This run uses the IHP SG13G2 PDK with a modified .lib file. The gates' delay, capacitance and power values were changed, so the results differ from those of the original IHP SG13G2. The other PDK files (.lef, .gds, wire RC) are unchanged.

===== config.mk =====
export PLATFORM = ihp-sg13g2
export DESIGN_NAME = uart_tx_feeder_flat
export DESIGN_NICKNAME = d
export VERILOG_FILES = /design/src/rtl/uart_tx_feeder_if.sv /design/src/rtl/uart_tx_feeder.sv /design/src/flat_wrapper.sv
export SDC_FILE = /design/constraint.sdc
export NUM_CORES = 1
export LEC_CHECK = 0
export CORE_ASPECT_RATIO = 1.4
export CORE_MARGIN = 18
export CORE_UTILIZATION = 40
export DETAILED_ROUTE_END_ITERATION = 8
export DONT_BUFFER_PORTS = 1
export LIB_FILES = /design/modified/sg13g2_stdcell_typ_1p20V_25C.lib
export PLACE_DENSITY = 0.59
export SETUP_SLACK_MARGIN = 0.4
export SYNTH_ARGS = -nofsm -noshare
export SYNTH_HDL_FRONTEND = slang
export SYNTH_SLANG_ARGS = --single-unit

===== constraint.sdc =====
create_clock -name clk -period 4.45 [get_ports clk]
set_clock_uncertainty 0.2 [all_clocks]
set_input_delay 0.2225 -clock clk [delete_from_list [all_inputs] [get_ports clk]]
set_output_delay 0.2225 -clock clk [all_outputs]
set_load 0.005 [all_outputs]

===== src/rtl/uart_tx_feeder_if.sv =====
// uart_tx_feeder_if: system byte stream plus UART transmit load port seen by the feeder.
interface uart_tx_feeder_if #(parameter int DATA_WIDTH = 8);
  logic [DATA_WIDTH-1:0] s_data;
  logic                  s_valid;
  logic                  s_ready;
  logic [DATA_WIDTH-1:0] uart_din;
  logic                  uart_din_vld;
  logic                  uart_rfd;
  logic                  busy;
  modport master (output s_data, s_valid, uart_rfd, input s_ready, uart_din, uart_din_vld, busy);
  modport slave (input s_data, s_valid, uart_rfd, output s_ready, uart_din, uart_din_vld, busy);
endinterface


===== src/rtl/uart_tx_feeder.sv =====
// uart_tx_feeder: FIFO-buffered writer for the UART transmit port, paced by rfd.
// Defining UART_TXQ_LEVEL_EN adds the registered occupancy port level_o.
module uart_tx_feeder #(
  parameter int DATA_WIDTH = 8,
  parameter int DEPTH      = 16
) (
  input logic clk,
  input logic rst,
  uart_tx_feeder_if.slave io
`ifdef UART_TXQ_LEVEL_EN
  , output logic [$clog2(DEPTH):0] level_o
`endif
);
  localparam int AW = $clog2(DEPTH);
  typedef enum logic {IDLE, WAIT_BUSY} state_t;
  state_t state_q, state_d;
  logic [AW:0] wr_ptr_q, wr_ptr_d, rd_ptr_q, rd_ptr_d;
  logic [DATA_WIDTH-1:0] mem_q [DEPTH];
  logic [DATA_WIDTH-1:0] din_q, din_d;
  logic vld_q, vld_d, full, empty, push, pop;
  assign full     = (wr_ptr_q ^ rd_ptr_q) == {1'b1, {AW{1'b0}}};
  assign empty    = wr_ptr_q == rd_ptr_q;
  assign push     = io.s_valid && !full;
  assign pop      = state_q == IDLE && !empty && io.uart_rfd;
  assign wr_ptr_d = wr_ptr_q + {{AW{1'b0}}, push};
  assign rd_ptr_d = rd_ptr_q + {{AW{1'b0}}, pop};
  always_ff @(posedge clk)
    if (push) mem_q[wr_ptr_q[AW-1:0]] <= io.s_data;
  always_ff @(posedge clk or negedge rst)
    if (!rst) begin
      wr_ptr_q <= '0;
      rd_ptr_q <= '0;
    end else begin
      wr_ptr_q <= wr_ptr_d;
      rd_ptr_q <= rd_ptr_d;
    end
  always_ff @(posedge clk or negedge rst)
    if (!rst) state_q <= IDLE;
    else      state_q <= state_d;
  // WAIT_BUSY holds until rfd drops, so a late rfd cannot trigger a second load
  always_comb
    state_d = state_q == IDLE ? (pop ? WAIT_BUSY : IDLE) : (io.uart_rfd ? WAIT_BUSY : IDLE);
  always_comb begin
    vld_d = pop;
    din_d = pop ? mem_q[rd_ptr_q[AW-1:0]] : din_q;
  end
  always_ff @(posedge clk or negedge rst)
    if (!rst) begin
      din_q <= '0;
      vld_q <= 1'b0;
    end else begin
      din_q <= din_d;
      vld_q <= vld_d;
    end
  assign io.s_ready      = !full;
  assign io.uart_din     = din_q;
  assign io.uart_din_vld = vld_q;
  assign io.busy         = !empty || state_q == WAIT_BUSY;
`ifdef UART_TXQ_LEVEL_EN
  logic [AW:0] level_q, level_d;
  always_comb level_d = level_q + {{AW{1'b0}}, push} - {{AW{1'b0}}, pop};
  always_ff @(posedge clk or negedge rst)
    if (!rst) level_q <= '0;
    else      level_q <= level_d;
  assign level_o = level_q;
`endif
endmodule


===== src/flat_wrapper.sv =====
// flat-port wrapper written by rule: the top's interface ports become plain ports
module uart_tx_feeder_flat 
#(
  parameter int DATA_WIDTH = 8,
  parameter int DEPTH      = 16
)
  (clk, rst, io_s_data, io_s_valid, io_uart_rfd, io_s_ready, io_uart_din, io_uart_din_vld, io_busy);
  uart_tx_feeder_if #(.DATA_WIDTH(DATA_WIDTH)) io_i ();
  input logic clk;
  input logic rst;
  input wire logic [$bits(io_i.s_data)-1:0] io_s_data;
  input wire logic [$bits(io_i.s_valid)-1:0] io_s_valid;
  input wire logic [$bits(io_i.uart_rfd)-1:0] io_uart_rfd;
  output wire logic [$bits(io_i.s_ready)-1:0] io_s_ready;
  output wire logic [$bits(io_i.uart_din)-1:0] io_uart_din;
  output wire logic [$bits(io_i.uart_din_vld)-1:0] io_uart_din_vld;
  output wire logic [$bits(io_i.busy)-1:0] io_busy;
  assign io_i.s_data = io_s_data;
  assign io_i.s_valid = io_s_valid;
  assign io_i.uart_rfd = io_uart_rfd;
  assign io_s_ready = io_i.s_ready;
  assign io_uart_din = io_i.uart_din;
  assign io_uart_din_vld = io_i.uart_din_vld;
  assign io_busy = io_i.busy;
  uart_tx_feeder #(.DATA_WIDTH(DATA_WIDTH), .DEPTH(DEPTH)) u_core (.clk(clk), .rst(rst), .io(io_i));
endmodule

===== ihp-sg13g2_excerpts/config.mk =====
# From ihp-sg13g2/config.mk (excerpt)
# A value set with ?= is a default, which the design's own settings replace.
export DONT_USE_CELLS += \
sg13g2_lgcp_1 \
sg13g2_sighold \
sg13g2_slgcp_1 \
sg13g2_dfrbp_2
export MIN_ROUTING_LAYER    ?= Metal2
export MAX_ROUTING_LAYER    ?= Metal5

===== ihp-sg13g2_excerpts/tech.lef =====
# From ihp-sg13g2/lef/sg13g2_tech.lef (excerpt)
LAYER Metal2
  TYPE ROUTING ;
  DIRECTION VERTICAL ;
  PITCH 0.48 ;
  WIDTH 0.20 ;
END Metal2
LAYER Metal3
  TYPE ROUTING ;
  DIRECTION HORIZONTAL ;
  PITCH 0.42 ;
  WIDTH 0.20 ;
END Metal3
LAYER Metal4
  TYPE ROUTING ;
  DIRECTION VERTICAL ;
  PITCH 0.48 ;
  WIDTH 0.20 ;
END Metal4
LAYER Metal5
  TYPE ROUTING ;
  DIRECTION HORIZONTAL ;
  PITCH 0.42 ;
  WIDTH 0.20 ;
END Metal5
# From ihp-sg13g2/lef/sg13g2_stdcell.lef (excerpt)
SITE CoreSite
  CLASS CORE ;
  SIZE 0.48 BY 3.78 ;
END CoreSite

===== ihp-sg13g2_excerpts/setRC.tcl =====
# From ihp-sg13g2/setRC.tcl (excerpt)
# Resistance in kohm and capacitance in pF, per um of wire. Final timing uses extracted values instead.
set_layer_rc -layer Metal2 -resistance 2.53519E-03 -capacitance 1.69121E-04
set_layer_rc -layer Metal3 -resistance 1.54329E-03 -capacitance 1.82832E-04
set_layer_rc -layer Metal4 -resistance 6.31424E-04 -capacitance 1.66454E-04
set_layer_rc -layer Metal5 -resistance 6.84051E-04 -capacitance 8.57431E-05
set_wire_rc -signal -resistance 2.07259E-03 -capacitance 1.73072E-04
set_wire_rc -clock -resistance 2.48603E-03 -capacitance 1.44812E-04

===== ihp-sg13g2_excerpts/modified/cells.lib =====
/* Modified .lib (not the original IHP SG13G2 values) */
/* Excerpt of the modified library that the flow read. Cells: for some kinds of gate, the type with
   the most instances after synthesis (run 1). Some cells of the worst setup path after synthesis
   (run 1) are included. Delay tables are given for some arcs of that path, cut to the rows and
   columns near its slews and loads. Of an arc's conditions, only those that set its delay on the
   path are kept. Further tables are examples, with their first few index points only. Everything
   else is left out. */
/* /design/modified/sg13g2_stdcell_typ_1p20V_25C.lib (modified) */
library (sg13g2_stdcell_typ_1p20V_25C) {
  delay_model : table_lookup;
  capacitive_load_unit (1,pf);
  leakage_power_unit : "1pW";
  time_unit : "1ns";
  voltage_unit : "1V";
  nom_voltage : 1.2;
  power_lut_template (POWER_7x7ds1) {
    variable_1 : input_transition_time;
    variable_2 : total_output_net_capacitance;
  }
  lu_table_template (TIMING_DELAY_7x7ds1) {
    variable_1 : input_net_transition;
    variable_2 : total_output_net_capacitance;
  }
  power_lut_template (passive_POWER_7x1ds1) {
    variable_1 : input_transition_time;
  }
  cell (sg13g2_a21o_1) {
    area : 12.7008;
    pin (X) {
      direction : "output";
      function : "((A1*A2)+B1)";
      timing () {
        related_pin : "A2";
        timing_sense : positive_unate;
        timing_type : combinational;
        when : "!B1";
        cell_rise (TIMING_DELAY_7x7ds1) {
          index_1 ("0.174, 0.3294");
          index_2 ("0.001, 0.0234");
          values ( \
            "0.172027, 0.259275", \
            "0.216312, 0.305944" \
          );
        }
      }
    }
    pin (A1) {
      direction : "input";
      capacitance : 0.0026904;
      rise_capacitance : 0.00268288;
      fall_capacitance : 0.00269794;
    }
    pin (A2) {
      direction : "input";
      capacitance : 0.00277927;
      rise_capacitance : 0.00282288;
      fall_capacitance : 0.00273565;
    }
    pin (B1) {
      direction : "input";
      capacitance : 0.00260531;
      rise_capacitance : 0.002669;
      fall_capacitance : 0.00254164;
    }
  }
  cell (sg13g2_a22oi_1) {
    area : 10.8486;
    cell_leakage_power : 136.088;
    pin (Y) {
      direction : "output";
      function : "!((A1*A2)+(B1*B2))";
    }
    pin (A1) {
      direction : "input";
      capacitance : 0.00307257;
      rise_capacitance : 0.00304976;
      fall_capacitance : 0.00309538;
    }
    pin (A2) {
      direction : "input";
      capacitance : 0.00306473;
      rise_capacitance : 0.00311559;
      fall_capacitance : 0.00301389;
    }
    pin (B1) {
      direction : "input";
      capacitance : 0.00300749;
      rise_capacitance : 0.0031433;
      fall_capacitance : 0.00287169;
    }
    pin (B2) {
      direction : "input";
      capacitance : 0.00298524;
      rise_capacitance : 0.003048;
      fall_capacitance : 0.00292248;
    }
  }
  cell (sg13g2_and2_1) {
    area : 9.072;
    cell_leakage_power : 74.3094;
    pin (X) {
      direction : "output";
      function : "(A*B)";
      timing () {
        related_pin : "A";
        timing_sense : positive_unate;
        timing_type : combinational;
        cell_rise (TIMING_DELAY_7x7ds1) {
          index_1 ("0.0186, 0.0966");
          index_2 ("0.001, 0.0234");
          values ( \
            "0.0590048, 0.120223", \
            "0.0876536, 0.149738" \
          );
        }
      }
    }
    pin (A) {
      direction : "input";
      capacitance : 0.00167809;
      rise_capacitance : 0.00167928;
      fall_capacitance : 0.00167689;
    }
    pin (B) {
      direction : "input";
      capacitance : 0.00167384;
      rise_capacitance : 0.00170907;
      fall_capacitance : 0.00163861;
    }
  }
  cell (sg13g2_buf_1) {
    area : 7.2576;
    cell_leakage_power : 58.468;
    pin (X) {
      direction : "output";
      function : "A";
      internal_power () {
        related_pin : "A";
        rise_power (POWER_7x7ds1) {
          index_1 ("0.0186, 0.0966");
          index_2 ("0.001, 0.0234, 0.039");
          values ( \
            "0.00845734, 0.00906414, 0.00904856", \
            "0.00805571, 0.00855308, 0.00866675" \
          );
        }
      }
    }
    pin (A) {
      direction : "input";
      capacitance : 0.00185598;
      rise_capacitance : 0.00188004;
      fall_capacitance : 0.00183192;
    }
  }
  cell (sg13g2_buf_16) {
    area : 45.36;
    pin (X) {
      direction : "output";
      function : "A";
      timing () {
        related_pin : "A";
        timing_sense : positive_unate;
        timing_type : combinational;
        cell_fall (TIMING_DELAY_7x7ds1) {
          index_1 ("0.0186, 0.0966");
          index_2 ("0.001, 0.3744");
          values ( \
            "0.0593355, 0.121786", \
            "0.0941476, 0.157815" \
          );
        }
      }
    }
    pin (A) {
      direction : "input";
      capacitance : 0.0139809;
      rise_capacitance : 0.0142154;
      fall_capacitance : 0.0137465;
    }
  }
  cell (sg13g2_dfrbpq_1) {
    area : 48.9888;
    cell_leakage_power : 382.887;
    pin (Q) {
      direction : "output";
      function : "IQ";
      timing () {
        related_pin : "CLK";
        timing_sense : non_unate;
        timing_type : rising_edge;
        cell_fall (TIMING_DELAY_7x7ds1) {
          index_1 ("0.0186, 0.0966");
          index_2 ("0.001, 0.0234");
          values ( \
            "0.160456, 0.217483", \
            "0.19957, 0.256727" \
          );
        }
      }
    }
    pin (CLK) {
      direction : "input";
      capacitance : 0.00249271;
      rise_capacitance : 0.00267242;
      fall_capacitance : 0.00228306;
      internal_power () {
        rise_power (passive_POWER_7x1ds1) {
          index_1 ("0.0186, 0.0966, 0.174");
          values ( \
            "0.0100526, 0.00970106, 0.00972508" \
          );
        }
      }
    }
    pin (D) {
      direction : "input";
      capacitance : 0.00127766;
      rise_capacitance : 0.00126858;
      fall_capacitance : 0.00128675;
    }
    pin (RESET_B) {
      direction : "input";
      capacitance : 0.00457799;
      rise_capacitance : 0.00458693;
      fall_capacitance : 0.00457054;
    }
    ff (IQ,IQN) {
      clear : "RESET_B'";
      clocked_on : "CLK";
      next_state : "D";
    }
  }
  cell (sg13g2_inv_1) {
    area : 5.4432;
    cell_leakage_power : 48.5125;
    pin (Y) {
      direction : "output";
      function : "!(A)";
      timing () {
        related_pin : "A";
        timing_sense : negative_unate;
        timing_type : combinational;
        cell_rise (TIMING_DELAY_7x7ds1) {
          index_1 ("0.0186, 0.0966");
          index_2 ("0.001, 0.0234, 0.039");
          values ( \
            "0.0203591, 0.0840479, 0.126856", \
            "0.0394351, 0.126105, 0.170619" \
          );
        }
      }
    }
    pin (A) {
      direction : "input";
      capacitance : 0.00226529;
      rise_capacitance : 0.00230617;
      fall_capacitance : 0.00222441;
    }
  }
  cell (sg13g2_mux2_1) {
    area : 18.144;
    cell_leakage_power : 133.023;
    pin (X) {
      direction : "output";
      function : "(!S*A0)+(S*A1)";
      timing () {
        related_pin : "S";
        timing_sense : negative_unate;
        timing_type : combinational;
        when : "(A0 * !A1)";
        cell_fall (TIMING_DELAY_7x7ds1) {
          index_1 ("0.0186, 0.0966, 0.174");
          index_2 ("0.001, 0.0234");
          values ( \
            "0.128905, 0.190356", \
            "0.159953, 0.221337", \
            "0.179737, 0.241012" \
          );
        }
      }
      internal_power () {
        related_pin : "S";
        rise_power (POWER_7x7ds1) {
          index_1 ("0.0186, 0.0966, 0.174");
          index_2 ("0.001, 0.0234");
          values ( \
            "0.00780602, 0.00813334", \
            "0.00772747, 0.00803819", \
            "0.00770064, 0.00795047" \
          );
        }
      }
    }
    pin (A0) {
      direction : "input";
      capacitance : 0.00183516;
      rise_capacitance : 0.00186319;
      fall_capacitance : 0.00180713;
    }
    pin (A1) {
      direction : "input";
      capacitance : 0.00190384;
      rise_capacitance : 0.00193175;
      fall_capacitance : 0.00187593;
    }
    pin (S) {
      direction : "input";
      capacitance : 0.0033332;
      rise_capacitance : 0.00336375;
      fall_capacitance : 0.00330266;
    }
  }
  cell (sg13g2_nand2b_1) {
    area : 9.072;
    pin (Y) {
      direction : "output";
      function : "!(!A_N*B)";
      timing () {
        related_pin : "A_N";
        timing_sense : positive_unate;
        timing_type : combinational;
        cell_rise (TIMING_DELAY_7x7ds1) {
          index_1 ("0.0186, 0.0966, 0.174");
          index_2 ("0.001, 0.0234");
          values ( \
            "0.072405, 0.163413", \
            "0.118763, 0.210564", \
            "0.148, 0.240641" \
          );
        }
      }
    }
    pin (A_N) {
      direction : "input";
      capacitance : 0.00192827;
      rise_capacitance : 0.00195401;
      fall_capacitance : 0.00190254;
    }
    pin (B) {
      direction : "input";
      capacitance : 0.00260182;
      rise_capacitance : 0.00270359;
      fall_capacitance : 0.00250005;
    }
  }
  cell (sg13g2_nand3_1) {
    area : 9.072;
    cell_leakage_power : 79.3382;
    pin (Y) {
      direction : "output";
      function : "!(A*B*C)";
    }
    pin (A) {
      direction : "input";
      capacitance : 0.0024766;
      rise_capacitance : 0.00250754;
      fall_capacitance : 0.00244567;
    }
    pin (B) {
      direction : "input";
      capacitance : 0.00258816;
      rise_capacitance : 0.00267882;
      fall_capacitance : 0.0024975;
    }
    pin (C) {
      direction : "input";
      capacitance : 0.00256209;
      rise_capacitance : 0.00266621;
      fall_capacitance : 0.00245796;
    }
  }
  cell (sg13g2_nor2_1) {
    area : 7.2576;
    cell_leakage_power : 56.388;
    pin (Y) {
      direction : "output";
      function : "!(A+B)";
    }
    pin (A) {
      direction : "input";
      capacitance : 0.00252376;
      rise_capacitance : 0.00250011;
      fall_capacitance : 0.00254742;
    }
    pin (B) {
      direction : "input";
      capacitance : 0.00242282;
      rise_capacitance : 0.002484;
      fall_capacitance : 0.00236163;
    }
  }
  cell (sg13g2_nor4_2) {
    area : 21.7728;
    pin (Y) {
      direction : "output";
      function : "!(A+B+C+D)";
      timing () {
        related_pin : "A";
        timing_sense : negative_unate;
        timing_type : combinational;
        cell_rise (TIMING_DELAY_7x7ds1) {
          index_1 ("0.0186, 0.0966");
          index_2 ("0.001, 0.0468");
          values ( \
            "0.105644, 0.366808", \
            "0.129827, 0.391514" \
          );
        }
      }
    }
    pin (A) {
      direction : "input";
      capacitance : 0.00477987;
      rise_capacitance : 0.00472465;
      fall_capacitance : 0.00483508;
    }
    pin (B) {
      direction : "input";
      capacitance : 0.00474524;
      rise_capacitance : 0.00473084;
      fall_capacitance : 0.00475963;
    }
    pin (C) {
      direction : "input";
      capacitance : 0.00470781;
      rise_capacitance : 0.00473112;
      fall_capacitance : 0.0046845;
    }
    pin (D) {
      direction : "input";
      capacitance : 0.0045932;
      rise_capacitance : 0.0047465;
      fall_capacitance : 0.00443989;
    }
  }
  cell (sg13g2_o21ai_1) {
    area : 9.072;
    cell_leakage_power : 68.3856;
    pin (Y) {
      direction : "output";
      function : "!((A1+A2)*B1)";
      timing () {
        related_pin : "A1";
        timing_sense : negative_unate;
        timing_type : combinational;
        cell_rise (TIMING_DELAY_7x7ds1) {
          index_1 ("0.0186, 0.0966");
          index_2 ("0.001, 0.0234, 0.039");
          values ( \
            "0.0942465, 0.315314, 0.466687", \
            "0.134441, 0.361005, 0.512778" \
          );
        }
      }
    }
    pin (A1) {
      direction : "input";
      capacitance : 0.00236009;
      rise_capacitance : 0.00242493;
      fall_capacitance : 0.00229524;
    }
    pin (A2) {
      direction : "input";
      capacitance : 0.00233842;
      rise_capacitance : 0.00246928;
      fall_capacitance : 0.00220756;
    }
    pin (B1) {
      direction : "input";
      capacitance : 0.00224674;
      rise_capacitance : 0.00230973;
      fall_capacitance : 0.00218375;
    }
  }
  cell (sg13g2_or4_1) {
    area : 14.5152;
    cell_leakage_power : 98.0461;
    pin (X) {
      direction : "output";
      function : "(A+B+C+D)";
      timing () {
        related_pin : "A";
        timing_sense : positive_unate;
        timing_type : combinational;
        cell_rise (TIMING_DELAY_7x7ds1) {
          index_1 ("0.0186, 0.0966, 0.174");
          index_2 ("0.001, 0.0234");
          values ( \
            "0.060795, 0.123472", \
            "0.099567, 0.162106", \
            "0.126359, 0.19001" \
          );
        }
      }
    }
    pin (A) {
      direction : "input";
      capacitance : 0.00222555;
      rise_capacitance : 0.00223688;
      fall_capacitance : 0.00221422;
    }
    pin (B) {
      direction : "input";
      capacitance : 0.00214755;
      rise_capacitance : 0.00217774;
      fall_capacitance : 0.00211737;
    }
    pin (C) {
      direction : "input";
      capacitance : 0.00211938;
      rise_capacitance : 0.00216322;
      fall_capacitance : 0.00207554;
    }
    pin (D) {
      direction : "input";
      capacitance : 0.00204877;
      rise_capacitance : 0.00213845;
      fall_capacitance : 0.00195909;
    }
  }
  cell (sg13g2_tiehi) {
    area : 7.2576;
    cell_leakage_power : 31.9364;
    pin (L_HI) {
      direction : "output";
      function : "1";
    }
  }
  cell (sg13g2_xnor2_1) {
    area : 14.5152;
    cell_leakage_power : 103.227;
    pin (Y) {
      direction : "output";
      function : "!(A^B)";
    }
    pin (A) {
      direction : "input";
      capacitance : 0.00511583;
      rise_capacitance : 0.00514603;
      fall_capacitance : 0.00508563;
    }
    pin (B) {
      direction : "input";
      capacitance : 0.00463036;
      rise_capacitance : 0.00464975;
      fall_capacitance : 0.00461098;
    }
  }
  cell (sg13g2_xor2_1) {
    area : 14.5152;
    pin (X) {
      direction : "output";
      function : "(A^B)";
      timing () {
        related_pin : "A";
        timing_sense : positive_unate;
        timing_type : combinational;
        when : "!B";
        cell_fall (TIMING_DELAY_7x7ds1) {
          index_1 ("0.0186, 0.0966");
          index_2 ("0.001, 0.0234");
          values ( \
            "0.124473, 0.21185", \
            "0.165546, 0.254363" \
          );
        }
      }
    }
    pin (A) {
      direction : "input";
      capacitance : 0.0052282;
      rise_capacitance : 0.00529042;
      fall_capacitance : 0.00516596;
    }
    pin (B) {
      direction : "input";
      capacitance : 0.00467341;
      rise_capacitance : 0.00474726;
      fall_capacitance : 0.00459955;
    }
  }
}

(results with the modified .lib)
**Yosys cells after proc, flatten, opt, wreduce, memory -nomap -nowiden**

Memory sizes are Yosys's and may differ from the RTL's. A register that Yosys moved wholly into a read port is not among the register bits.
Cells that the tools add are included.

- Word-level logic and storage cells: 23
- Latch bits: 0
- Memories kept: 1
- Input port bits: 12
- Output and inout bits: 11
- Bits in registers: 12
- ROM bits: 0
- Bits in writable memories: 128

Memory list:

| memory | depth | bits a word | rd ports | clocked after Yosys merged registers in | wr ports | line | RTL |
|---|---|---|---|---|---|---|---|
| u_core.mem_q | 16 | 8 | 1 | 1 | 1 | uart_tx_feeder.sv:18 | `logic [DATA_WIDTH-1:0] mem_q [DEPTH];` |

- Divide/modulo/power cells: 0
- Reduce and logical (&&, ||, !) cells: 7
- Multiplexer cells: 5
- $add $sub $neg: 2
- Order comparisons: 0
- $mul: 0
- Equal/unequal tests: 2
- Bitwise operators: 2
- Shift operators: 0

Operators by type and width:

| kind | count |
|---|---|
| 5-bit by 1-bit adder with 5-bit output | 2 |
| 5-bit equality test | 1 |
| 5-bit equality test, second input constant | 1 |
| 1-bit 2-to-1 mux | 5 |
| 5-bit bitwise XOR | 1 |
| 1-bit logical AND | 3 |
| 1-bit zero test | 3 |
| 1-bit logical OR | 1 |
| 1-bit NOT | 1 |

**Depth between registers and ports, before layout**

Gate-level depths: netlist (run 1).

- Word-level depth: 6
- Gate-level depth with buffers: 8
- Depth with buffers taken out: 5

**Least setup slack after synthesis (run 1)**

Ideal clock, no wire load.

- Path kind: reg2reg
- Start point: register u_core.rd_ptr_q[1]
- End point: memory u_core.mem_q[0][0]
- Arrival time: 1.266 ns
- Cell stages (with the launch flop): 9
- Slack: 2.858 ns
- Clock period less this slack: 1.592 ns
- Path buffers: 3
- Library setup time: 0.126 ns
- Data required time: 4.124 ns
- Cell sequence: dfrbpq_1 > buf_16 > xor2_1 > nor4_2 > a21o_1 > buf_8 > nand2b_1 > buf_8 > mux2_1

- Longest elaborated chain between the ends: 6

RTL lines:

| element | line | RTL |
|---|---|---|
| start, declared | uart_tx_feeder.sv:17 | `logic [AW:0] wr_ptr_q, wr_ptr_d, rd_ptr_q, rd_ptr_d;` |
| start signal, assigned | uart_tx_feeder.sv:35 | `rd_ptr_q <= rd_ptr_d;` |
| 5-bit bitwise XOR | uart_tx_feeder.sv:21 | `assign full = (wr_ptr_q ^ rd_ptr_q) == {1'b1, {AW{1'b0}}};` |
| 5-bit equality test | uart_tx_feeder.sv:21 |  |
| 1-bit zero test | uart_tx_feeder.sv:23 | `assign push = io.s_valid && !full;` |
| 1-bit logical AND | uart_tx_feeder.sv:23 |  |
| 1-bit 2-to-1 mux | uart_tx_feeder.sv:28 | `if (push) mem_q[wr_ptr_q[AW-1:0]] <= io.s_data;` |
| 1-bit 2-to-1 mux (not written as such) | uart_tx_feeder.sv:28 |  |
| end, declared | uart_tx_feeder.sv:18 |  |

Every way passes these cells.

**Worst setup path after layout (run 1)**

- Start point: register u_core.rd_ptr_q[0]
- End point: memory u_core.mem_q[2][2]

Same word-level chain as after synthesis.

**The excerpt's cells in the synthesized netlist (run 1)**

Cells by type:

| cell | count | total area (um^2) |
|---|---|---|
| dfrbpq_1 | 148 | 7,250.3 |
| mux2_1 | 142 | 2,576.4 |
| buf_1 | 27 | 196.0 |
| nand3_1 | 12 | 108.9 |
| nor2_1 | 10 | 72.6 |
| xnor2_1 | 9 | 130.6 |
| nand2b_1 | 9 | 81.6 |
| a22oi_1 | 8 | 86.8 |
| xor2_1 | 7 | 101.6 |
| o21ai_1 | 4 | 36.3 |
| inv_1 | 4 | 21.8 |
| a21o_1 | 2 | 25.4 |
| buf_16 | 1 | 45.4 |
| nor4_2 | 1 | 21.8 |
| or4_1 | 1 | 14.5 |
| and2_1 | 1 | 9.1 |
| tiehi | 1 | 7.3 |
| types not in the excerpt (13) | 92 | 1,879.7 |
| all cells | 479 | 12,666.0 |

**Slew, load and delay along the worst setup path after synthesis (run 1)**

Ideal clock, no wire load.

- Path kind: reg2reg
- Clock arrival at the launching flip-flop: 0.0000 ns

Arcs:

| cell | arc | edge in and out | input slew (ns) | output load (pF) | arc delay (ns) |
|---|---|---|---|---|---|
| dfrbpq_1 | CLK -> Q | rise -> fall | 0.0000 | 0.0138 | 0.1836 |
| buf_16 | A -> X | fall -> fall | 0.0531 | 0.0305 | 0.0797 |
| xor2_1 | A -> X | fall -> fall | 0.0215 | 0.0048 | 0.1410 |
| nor4_2 | A -> Y | fall -> rise | 0.0712 | 0.0232 | 0.2487 |
| a21o_1 | A2 -> X | rise -> rise | 0.2418 | 0.0071 | 0.2156 |
| buf_8 | A -> X | rise -> rise | 0.0586 | 0.0239 | 0.0792 |
| nand2b_1 | A_N -> Y | rise -> rise | 0.0256 | 0.0071 | 0.1015 |
| buf_8 | A -> X | rise -> rise | 0.0658 | 0.0269 | 0.0837 |
| mux2_1 | S -> X | rise -> fall | 0.0272 | 0.0013 | 0.1331 |

- Arrival time: 1.2660 ns
- Data required time: 4.1243 ns
- Slack: 2.8583 ns

(results with the modified .lib)
==> results_dict.tcl, run 1 <==
set metrics [dict create \
    port_buffers 0 \
    drt_iter0_drc 155 \
    die_area_um2 45960 \
    yosysSeqAreaShare 0.5724 \
    vias 4046 \
    grt_pass1_vias 4385 \
    firstDrtPassIters 4 \
    postCtsSetupBuffers 0 \
    power_mw 5.895 \
    dp_cells 578 \
    cp.required_ns 4.43 \
    finalNonFillerCells 670 \
    tapCellCount 0 \
    r2r_cells 6 \
    synthCells 479 \
    fp.dieW_um 186.4 \
    synth-seq-cells 148 \
    fin_crit_ns 2.548 \
    routedWlPerCell_um 33.68 \
    post_drt_via_cell_ratio 6.039 \
    io_pins 23 \
    antenna_found_initial 0 \
    hp-class "in -> reg" \
    grt_start_max_net_pins 21 \
    final_nets 672 \
    finalSetupViolations 0 \
    drv_fanout 1 \
    drive_gt1_frac 0.07761 \
    remaining_drc_errors 0 \
    rsz0062_at_grt "false" \
    place_ws_ns 1.785 \
    place_congestion 0.4425 \
    sw_frac_of_total 0.1849 \
    core_area_um2 31140 \
    routed_wirelength_um 22560 \
    switchingPower_mw 1.090 \
    max-vdd-ir-drop_mv 3.757 \
    endpoint_kind "register" \
    synth_top_area_share 0.5724 \
    p_int_mw 4.804 \
    grt.overflow.total 0 \
    yosys_warnings 1 \
    cts_max_level 5 \
    path_class "reg -> reg" \
    cellLeakagePower_nw 629.4 \
    syn-cell-area_um2 12670 \
    clkPwrFrac 0.338 \
    clockBufferDepth 3 \
    slew_violations 0 \
    cp-start-kind "register" \
    hold_start "io_uart_rfd" \
    cts_num_sinks 148 \
    yosys.area.top_type "dfrbpq_1" \
    grt_pass1_wl_um 33230 \
    p_seq_frac 0.448 \
    critical_path.endpoint "u_core.mem_q[2][2]" \
    initial_utilization 0.4068 \
    synth.avg_cell_area_um2 26.44 \
    ys_top_cells_by_area "dfrbpq_1 57%, mux2_1 20%, mux4_1 8.7%" \
    cp_max_fo 8 \
    fmax_mhz 392.5 \
    synthFlopType "dfrbpq_1" \
    rr_endpoint "u_core.mem_q[2][2]" \
    cts_repair_resize_count 0 \
    die_h_um 246.6 \
    synth.distinct_cells 30 \
    num_rows 55 \
    period_share 0.5725 \
    antenna_cells 0 \
    clk_pin_slew_ns 0.02 \
    rrSetupSlack_ns 1.90 \
    arrival_ns 2.53 \
    final.setup.tns_ns 0 \
    finalHoldViolCount 0 \
    maxCapViolations 0 \
    combPwrFrac 0.214 \
    worstSetupStartpoint "u_core.rd_ptr_q[0]" \
    finalWorstSetupSlack_ns 1.902 \
    ant_nets 0 \
    relSlewSlack 0.5167 \
    grtUsageTotal 0.06605 \
    clk_latency_ns 0.32 \
    failed_checks "fanout limit" \
    whs_ns 0.04387 \
    r2r_start "u_core.rd_ptr_q[0]" \
    cts_tree "built" \
    power_density_nw_per_um2 392.8 \
    status "finished, violations left" \
    worst_pin_slew_ns 1.212 \
    dp_hpwl_um 15030 \
    cts_buffers 49 \
    synthToLayoutAreaGrowth_pct 18.49 \
    clk_root_buffer_cell "buf_8" \
]
==> cells by family (layout without fill, tap and decap cells) <==
family	Yosys count	in the layout	share of synthesized area
compound gates	19	19	0.01616
xor+xnor	16	16	0.01834
buf+inv	56	120	0.05286
flops	148	148	0.5724
mux	171	171	0.2907
other cells	1	128	0.0005730
simple gates	68	68	0.04899
==> Yosys cell counts, types with 6 or more instances <==
cell,n
dfrbpq_1,148
mux2_1,142
mux4_1,29
buf_1,27
buf_4,16
nand3_1,12
nand2_1,11
nor2_1,10
nand2b_1,9
nor3_1,9
xnor2_1,9
a22oi_1,8
buf_8,7
xor2_1,7
nor4_1,6
==> through the flow <==
stage               utilization  instance area, µm²
global placement         0.4212               13110
global route             0.4821               15010
CTS                      0.4774               14860
floorplan                     -               13590
finish                   0.4821               15010
detailed placement       0.4212               13110
==> metal layers <==
metal   wire length [µm]  vias to the layer above  GRT usage
Metal3              9539                       49     0.1007
Metal1                 -                     2125          -
Metal5                 0                        -          0
Metal4               506                        0   0.004810
Metal2             12520                     1872     0.1646
==> worst min-delay path by stage <==
stage                                  endpoint  slack [ns]  cells after the start
final                     u_core.io.uart_din[0]        0.04                      3
after floorplan             u_core.mem_q[12][0]        0.09                      1
after global placement      u_core.mem_q[14][3]        0.10                      1
after global routing      u_core.io.uart_din[0]        0.04                      3
after CTS                 u_core.io.uart_din[0]        0.02                      3
after detailed placement     u_core.mem_q[0][4]        0.10                      1
==> state kept, by name (all words and copies together), names as in the netlist <==
register,cells
u_core.io.uart_din,8
u_core.mem_q,128
u_core.io.uart_din_vld,1
u_core.state_q,1
u_core.rd_ptr_q,5
u_core.wr_ptr_q,5
==> worst max-delay path: stages, from the launching register on <==
cell and delay [ns]:
dfrbpq_1 0.30, xor2_1 0.24, nor4_2 0.11, a21o_1 0.18, buf_1 0.13, nor4_1 0.95, mux2_1 0.31
==> cell usage in the layout (no fill, tap or decap) <==
| cell | instances |
|---|---|
| nand3_1 | 12 |
| nor2b_1 | 2 |
| nand4_1 | 3 |
| mux2_1 | 142 |
| a21oi_2 | 2 |
| a21oi_1 | 3 |
| nand2_1 | 11 |
| buf_1 | 44 |
| nor4_2 | 1 |
| nand3b_1 | 2 |
| buf_8 | 33 |
| nor3_1 | 9 |
| buf_16 | 16 |
| nor4_1 | 6 |
| inv_1 | 16 |
| tiehi | 128 |
| and2_1 | 1 |
| a22oi_1 | 8 |
| or4_1 | 1 |
| o21ai_1 | 4 |
| xor2_1 | 7 |
| or2_1 | 1 |
| dfrbpq_1 | 148 |
| xnor2_1 | 9 |
| nand2b_1 | 9 |
| nor2_1 | 10 |
| a21o_1 | 2 |
| dlygate4sd3_1 | 11 |
| mux4_1 | 29 |
==> power groups by stage <==
stage,Sequential [mW],Clock (mW),Combinational (mW)
after floorplan,2.54,0,1.13
after global placement,2.65,0,1.22
after detailed placement,2.66,0,1.23
after CTS,2.65,2.00,1.27
after global routing,2.70,2.07,1.38
final,2.64,1.99,1.26
==> area by class of cell <==
| class | instances | area (µm²) |
|---|---|---|
| Fill cell | 1707 | 16130 |
| Sequential cell | 148 | 7250 |
| Inverter | 4 | 21.77 |
| Timing Repair Buffer | 55 | 499.0 |
| Multi-Input combinational cell | 274 | 4739 |
| Clock buffer | 49 | 1504 |
| Clock inverter | 12 | 65.32 |
| Tie cell | 128 | 929.0 |
==> timing repair <==
action / CTS / global route
hold endpoints to repair: 151 / 0
setup endpoints to repair: 0 / 0
hold buffers: 11 / 0
No activity file was read; power rests on OpenSTA's default activity.
==> run 2: changes to the inputs <==
--- a/config.mk
+++ b/config.mk
@@ -11,7 +11,7 @@
 export DETAILED_ROUTE_END_ITERATION = 8
 export DONT_BUFFER_PORTS = 1
 export LIB_FILES = /design/modified/sg13g2_stdcell_typ_1p20V_25C.lib
-export PLACE_DENSITY = 0.59
+export PLACE_DENSITY = 0.62
 export SETUP_SLACK_MARGIN = 0.4
 export SYNTH_ARGS = -nofsm -noshare
 export SYNTH_HDL_FRONTEND = slang
==> constraint.sdc (replaced) <==
create_clock -name clk -period 2.13 [get_ports clk]
set_clock_uncertainty 0.2 [all_clocks]
set_input_delay 0.1065 -clock clk [delete_from_list [all_inputs] [get_ports clk]]
set_output_delay 0.1065 -clock clk [all_outputs]
set_load 0.005 [all_outputs]
(results with the modified .lib)
==> results_dict.tcl, run 2 (synthesized netlist as in run 1, its figures left out) <==
set metrics [dict create \
    status "finished, violations left" \
    worst_pin_slew_ns 0.3662 \
    antenna_cells 0 \
    port_buffers 0 \
    hp-class "in -> reg" \
    place_ws_ns 0.1485 \
    die_h_um 246.6 \
    cts_tree "built" \
    hold_end "u_core.state_q" \
    endpoint_kind "register" \
    grt_pass1_wl_um 34570 \
    cp.required_ns 2.12 \
    dp_hpwl_um 15710 \
    worstSetupStartpoint "u_core.wr_ptr_q[3]" \
    largest_reg_flops 128 \
    rsz0062_at_grt "false" \
    num_rows 55 \
    rr_endpoint "u_core.mem_q[9][1]" \
    post_drt_via_cell_ratio 5.997 \
    r2r_cells 9 \
    postLayoutCellArea_um2 15380 \
    drv_fanout 2 \
    power_mw 12.51 \
    clockBufferDepth 3 \
    firstDrtPassIters 4 \
    finalHoldViolCount 0 \
    postLayoutCoreUtil 0.4939 \
    initial_utilization 0.4068 \
    ant_nets 0 \
    finalWorstSetupSlack_ns 0.4613 \
    period_share 0.7834 \
    max-vdd-ir-drop_mv 6.400 \
    arrival_ns 1.66 \
    synthToLayoutAreaGrowth_pct 21.42 \
    routedWlPerCell_um 32.88 \
    finalSetupViolations 0 \
    hold_start "io_uart_rfd" \
    fmax_mhz 599.3 \
    drt_iter0_drc 183 \
    relSlewSlack 0.8540 \
    io_pins 23 \
    cts_buffers 49 \
    antenna_found_initial 0 \
    slew_violations 0 \
    failed_checks "fanout limit" \
    r2r_start "u_core.wr_ptr_q[3]" \
    final_nets 706 \
    clk_latency_ns 0.32 \
    core_area_um2 31140 \
    final.setup.tns_ns 0 \
    mostFrequentLayoutCells "148 x dfrbpq_1, 142 x mux2_1, 128 x tiehi, 46 x buf_1, 33 x buf_8" \
    die_area_um2 45960 \
    layout_commonest_cell "dfrbpq_1" \
    grtUsageTotal 0.06797 \
    path_class "reg -> reg" \
    power_density_nw_per_um2 813.4 \
    drive_gt1_frac 0.1278 \
    place_congestion 0.4514 \
    fp.dieW_um 186.4 \
    cellLeakagePower_nw 620.9 \
    clk_pin_slew_ns 0.02 \
    routed_wirelength_um 23150 \
    place_area_um2 13300 \
    maxCapViolations 0 \
    grt_pass1_vias 4524 \
    min_path_cells 3 \
    remaining_drc_errors 0 \
    tapCellCount 0 \
    vias 4222 \
    cp-start-kind "register" \
    fin_crit_ns 1.669 \
    cp_max_fo 5 \
    grt.overflow.total 0 \
    cts_max_level 5 \
    cts_num_sinks 148 \
    grt_start_max_net_pins 21 \
    clk_root_buffer_cell "buf_8" \
    rrSetupSlack_ns 0.46 \
]
run 2: worst max path at each step:
stage               cells after the start               endpoint
floorplan                               8     u_core.mem_q[0][0]
global route                            8    u_core.mem_q[11][4]
detailed placement                      5     u_core.mem_q[7][7]
finish                                  9     u_core.mem_q[9][1]
global placement                        5     u_core.mem_q[7][7]
CTS                                     7  u_core.io.uart_din[7]
run 2: what timing repair did:
| action | in CTS | in global routing |
|---|---|---|
| pin swaps | 2 | 1 |
| endpoints found under the setup margin | 82 | 84 |
| hold endpoints to repair | 155 | 16 |
| setup buffers | 6 | 6 |
| gates resized for setup | 14 | 20 |
| hold buffers | 10 | 1 |
run 2: metrics by stage:
step	hold WS, ns	cells
5_1_grt	0.05187	704
2_1_floorplan	0.001492	606
3_5_place_dp	0.007774	603
3_3_place_gp	0.009029	603
4_1_cts	-0.2887	680
6_report	0.06823	704
run 2: final cells by class:
cell class | instances | area (µm²)
Clock buffer | 49 | 1504
Timing Repair Buffer | 89 | 825.6
Sequential cell | 148 | 7250
Fill cell | 1676 | 15760
Tie cell | 128 | 929.0
Clock inverter | 12 | 65.32
Inverter | 4 | 21.77
Multi-Input combinational cell | 274 | 4783
run 2: routing by layer:
layer	routed length [µm]	track usage	up-vias
Metal1	-	-	2197
Metal3	9613	0.1014	80
Metal2	12830	0.1750	1945
Metal4	708	0.002075	0
Metal5	0	0	-
run 2: where the power goes:
part / total [mW] / internal [mW] / switching (mW)
Sequential: 5.49 / 5.09 / 0.399
Combinational: 2.84 / 1.77 / 1.07
Clock: 4.18 / 3.30 / 0.878
Total: 12.5 / 10.2 / 2.35
run 2: critical path: stages (launching register included):
cell	delay, ns
dfrbpq_1	0.19
xor2_1	0.16
nor4_2	0.19
buf_2	0.12
a21oi_2	0.09
buf_1	0.11
nand3b_1	0.08
buf_2	0.10
buf_1	0.13
mux2_1	0.17
==> run 3: changes to the inputs <==
==> constraint.sdc (replaced) <==
create_clock -name clk -period 1.5 [get_ports clk]
set_clock_uncertainty 0.2 [all_clocks]
set_input_delay 0.075 -clock clk [delete_from_list [all_inputs] [get_ports clk]]
set_output_delay 0.075 -clock clk [all_outputs]
set_load 0.005 [all_outputs]
(results with the modified .lib)
==> results_dict.tcl, run 3 (synthesized netlist as in run 1, its figures left out) <==
set metrics [dict create \
    place_ws_ns -0.1670 \
    core_area_um2 31140 \
    place_area_um2 13510 \
    ant_nets 0 \
    r2r_cells 8 \
    rrSetupSlack_ns -0.14 \
    routed_wirelength_um 23720 \
    drive_gt1_frac 0.1954 \
    endpoint_kind "register" \
    place_congestion 0.4466 \
    dp_hpwl_um 15710 \
    failed_checks "hold timing, fanout limit, setup timing" \
    tapCellCount 0 \
    vias 4417 \
    hp-class "in -> reg" \
    die_area_um2 45960 \
    grtUsageTotal 0.06905 \
    clkPwrFrac 0.320 \
    final.setup.tns_ns -6.955 \
    cp_slowest_cell "a21o_2" \
    fin_crit_ns 1.638 \
    power_density_nw_per_um2 1141 \
    largest_reg_flops 128 \
    fill_cells 1595 \
    relSlewSlack 0.9000 \
    cts_tree "built" \
    dp_cells 622 \
    max-vdd-ir-drop_mv 16.96 \
    p_int_mw 15.00 \
    final_nets 739 \
    fmax_mhz 610.6 \
    cts_max_level 5 \
    antenna_cells 0 \
    die_h_um 246.6 \
    remaining_drc_errors 0 \
    sw_frac_of_total 0.1922 \
    crit_family "buffers and inverters" \
    cp_max_fo 8 \
    grt_start_max_net_pins 21 \
    grt.overflow.total 0 \
    cts_buffers 49 \
    combPwrFrac 0.260 \
    cp-start-kind "register" \
    path_class "reg -> reg" \
    clk_pin_slew_ns 0.02 \
    power_mw 18.56 \
    switchingPower_mw 3.567 \
    antenna_found_initial 0 \
    routedWlPerCell_um 32.18 \
    synthToLayoutAreaGrowth_pct 28.42 \
    crit_chain "xor2_1, nor4_2, a21o_2, buf_2, buf_8, nor3_1, buf_8, mux2_1" \
    crit_buf_inv 3 \
    finalWorstSetupSlack_ns -0.1378 \
    postLayoutCellArea_um2 16270 \
    slew_violations 0 \
    worst_path_most_repeated_cell "buf_8" \
    rsz0062_at_grt "true" \
    arrival_ns 1.62 \
    period_share 1.092 \
    min_path_cells 6 \
    grt_pass1_vias 4687 \
    firstDrtPassIters 4 \
    post_drt_via_cell_ratio 5.993 \
    cellLeakagePower_nw 605.5 \
    drv_fanout 3 \
    maxCapViolations 0 \
    finalSetupViolations 121 \
    cts_num_sinks 148 \
    clk_latency_ns 0.31 \
    status "finished, violations left" \
    port_buffers 0 \
    finalHoldViolCount 1 \
    whs_ns -0.01712 \
    initial_utilization 0.4068 \
    clk_root_buffer_cell "buf_8" \
    num_rows 55 \
    p_seq_frac 0.420 \
    drt_iter0_drc 216 \
    io_pins 23 \
    worst_pin_slew_ns 0.2508 \
    cp.required_ns 1.48 \
    clockBufferDepth 3 \
    mostFrequentLayoutCells "144 x dfrbpq_1, 142 x mux2_1, 128 x tiehi, 60 x buf_8, 47 x buf_1" \
    grt_pass1_wl_um 35370 \
    layout_commonest_cell "dfrbpq_1" \
    cpPeakStageDelay_ns 0.21 \
    cp.depth 8 \
    fp.dieW_um 186.4 \
    finalNonFillerCells 737 \
]
-- run 3: cell types whose count changed in the layout (fill, tap and decap cells not counted), sizes merged --
cell         before  now
buf             127  161
dlygate4sd3      11   10
-- run 3: cell type report --
type / count / area [µm²] / share of cell area
sequential: 148 / 7258 / 0.4462
clock buffer: 49 / 1504 / 0.09247
clock inverter: 12 / 65.32 / 0.004016
multi-input combinational: 274 / 4881 / 0.3001
timing repair buffer: 122 / 1608 / 0.09883
inverter: 4 / 21.77 / 0.001339
tie: 128 / 929.0 / 0.05711
-- run 3: final timing paths --
path,start,endpoint
worst max-delay path,u_core.wr_ptr_q[0],u_core.mem_q[10][2]
worst min-delay path,io_s_valid,u_core.wr_ptr_q[2]
worst max register to register,u_core.wr_ptr_q[0],u_core.mem_q[10][2]
worst min register to register,u_core.mem_q[9][5],u_core.mem_q[9][5]
max in group asynchronous,rst,u_core.rd_ptr_q[2]
min in group asynchronous,rst,u_core.io.uart_din[5]
-- run 3: power by group through the flow --
stage	Combinational [mW]	Sequential [mW]	Clock, mW
2_1_floorplan	3.38	7.54	0
3_3_place_gp	3.97	7.76	0
3_5_place_dp	4.02	7.81	0
4_1_cts	4.64	7.80	5.98
5_1_grt	5.18	7.94	6.18
6_report	4.83	7.79	5.94
-- run 3: repair_timing --
item,CTS,global route
pin swaps,17,9
hold endpoints to repair,166,32
gates resized for setup,91,24
setup endpoints to repair,150,158
setup buffers,19,9
hold buffers,8,2
-- run 3: worst reg2reg max path, stage by stage, from the launching register on --
cell	delay [ns]
dfrbpq_1	0.19
xor2_1	0.19
nor4_2	0.09
a21o_2	0.21
buf_2	0.09
buf_8	0.07
nor3_1	0.18
buf_8	0.15
mux2_1	0.15
-- run 3: stage by stage --
step,utilization,hold WS (ns)
2_1_floorplan,-,-0.03001
3_3_place_gp,0.4340,-0.02343
3_5_place_dp,0.4340,-0.02085
4_1_cts,0.5114,-0.3143
5_1_grt,0.5224,0.003946
6_report,0.5224,-0.01712
-- run 3: metal layers --
| metal | vias to the layer above | wire [µm] | GRT usage |
|---|---|---|---|
| Metal5 | - | 0 | 0 |
| Metal4 | 0 | 447 | 0.002547 |
| Metal1 | 2275 | - | - |
| Metal2 | 2072 | 14170 | 0.1829 |
| Metal3 | 70 | 9102 | 0.09850 |
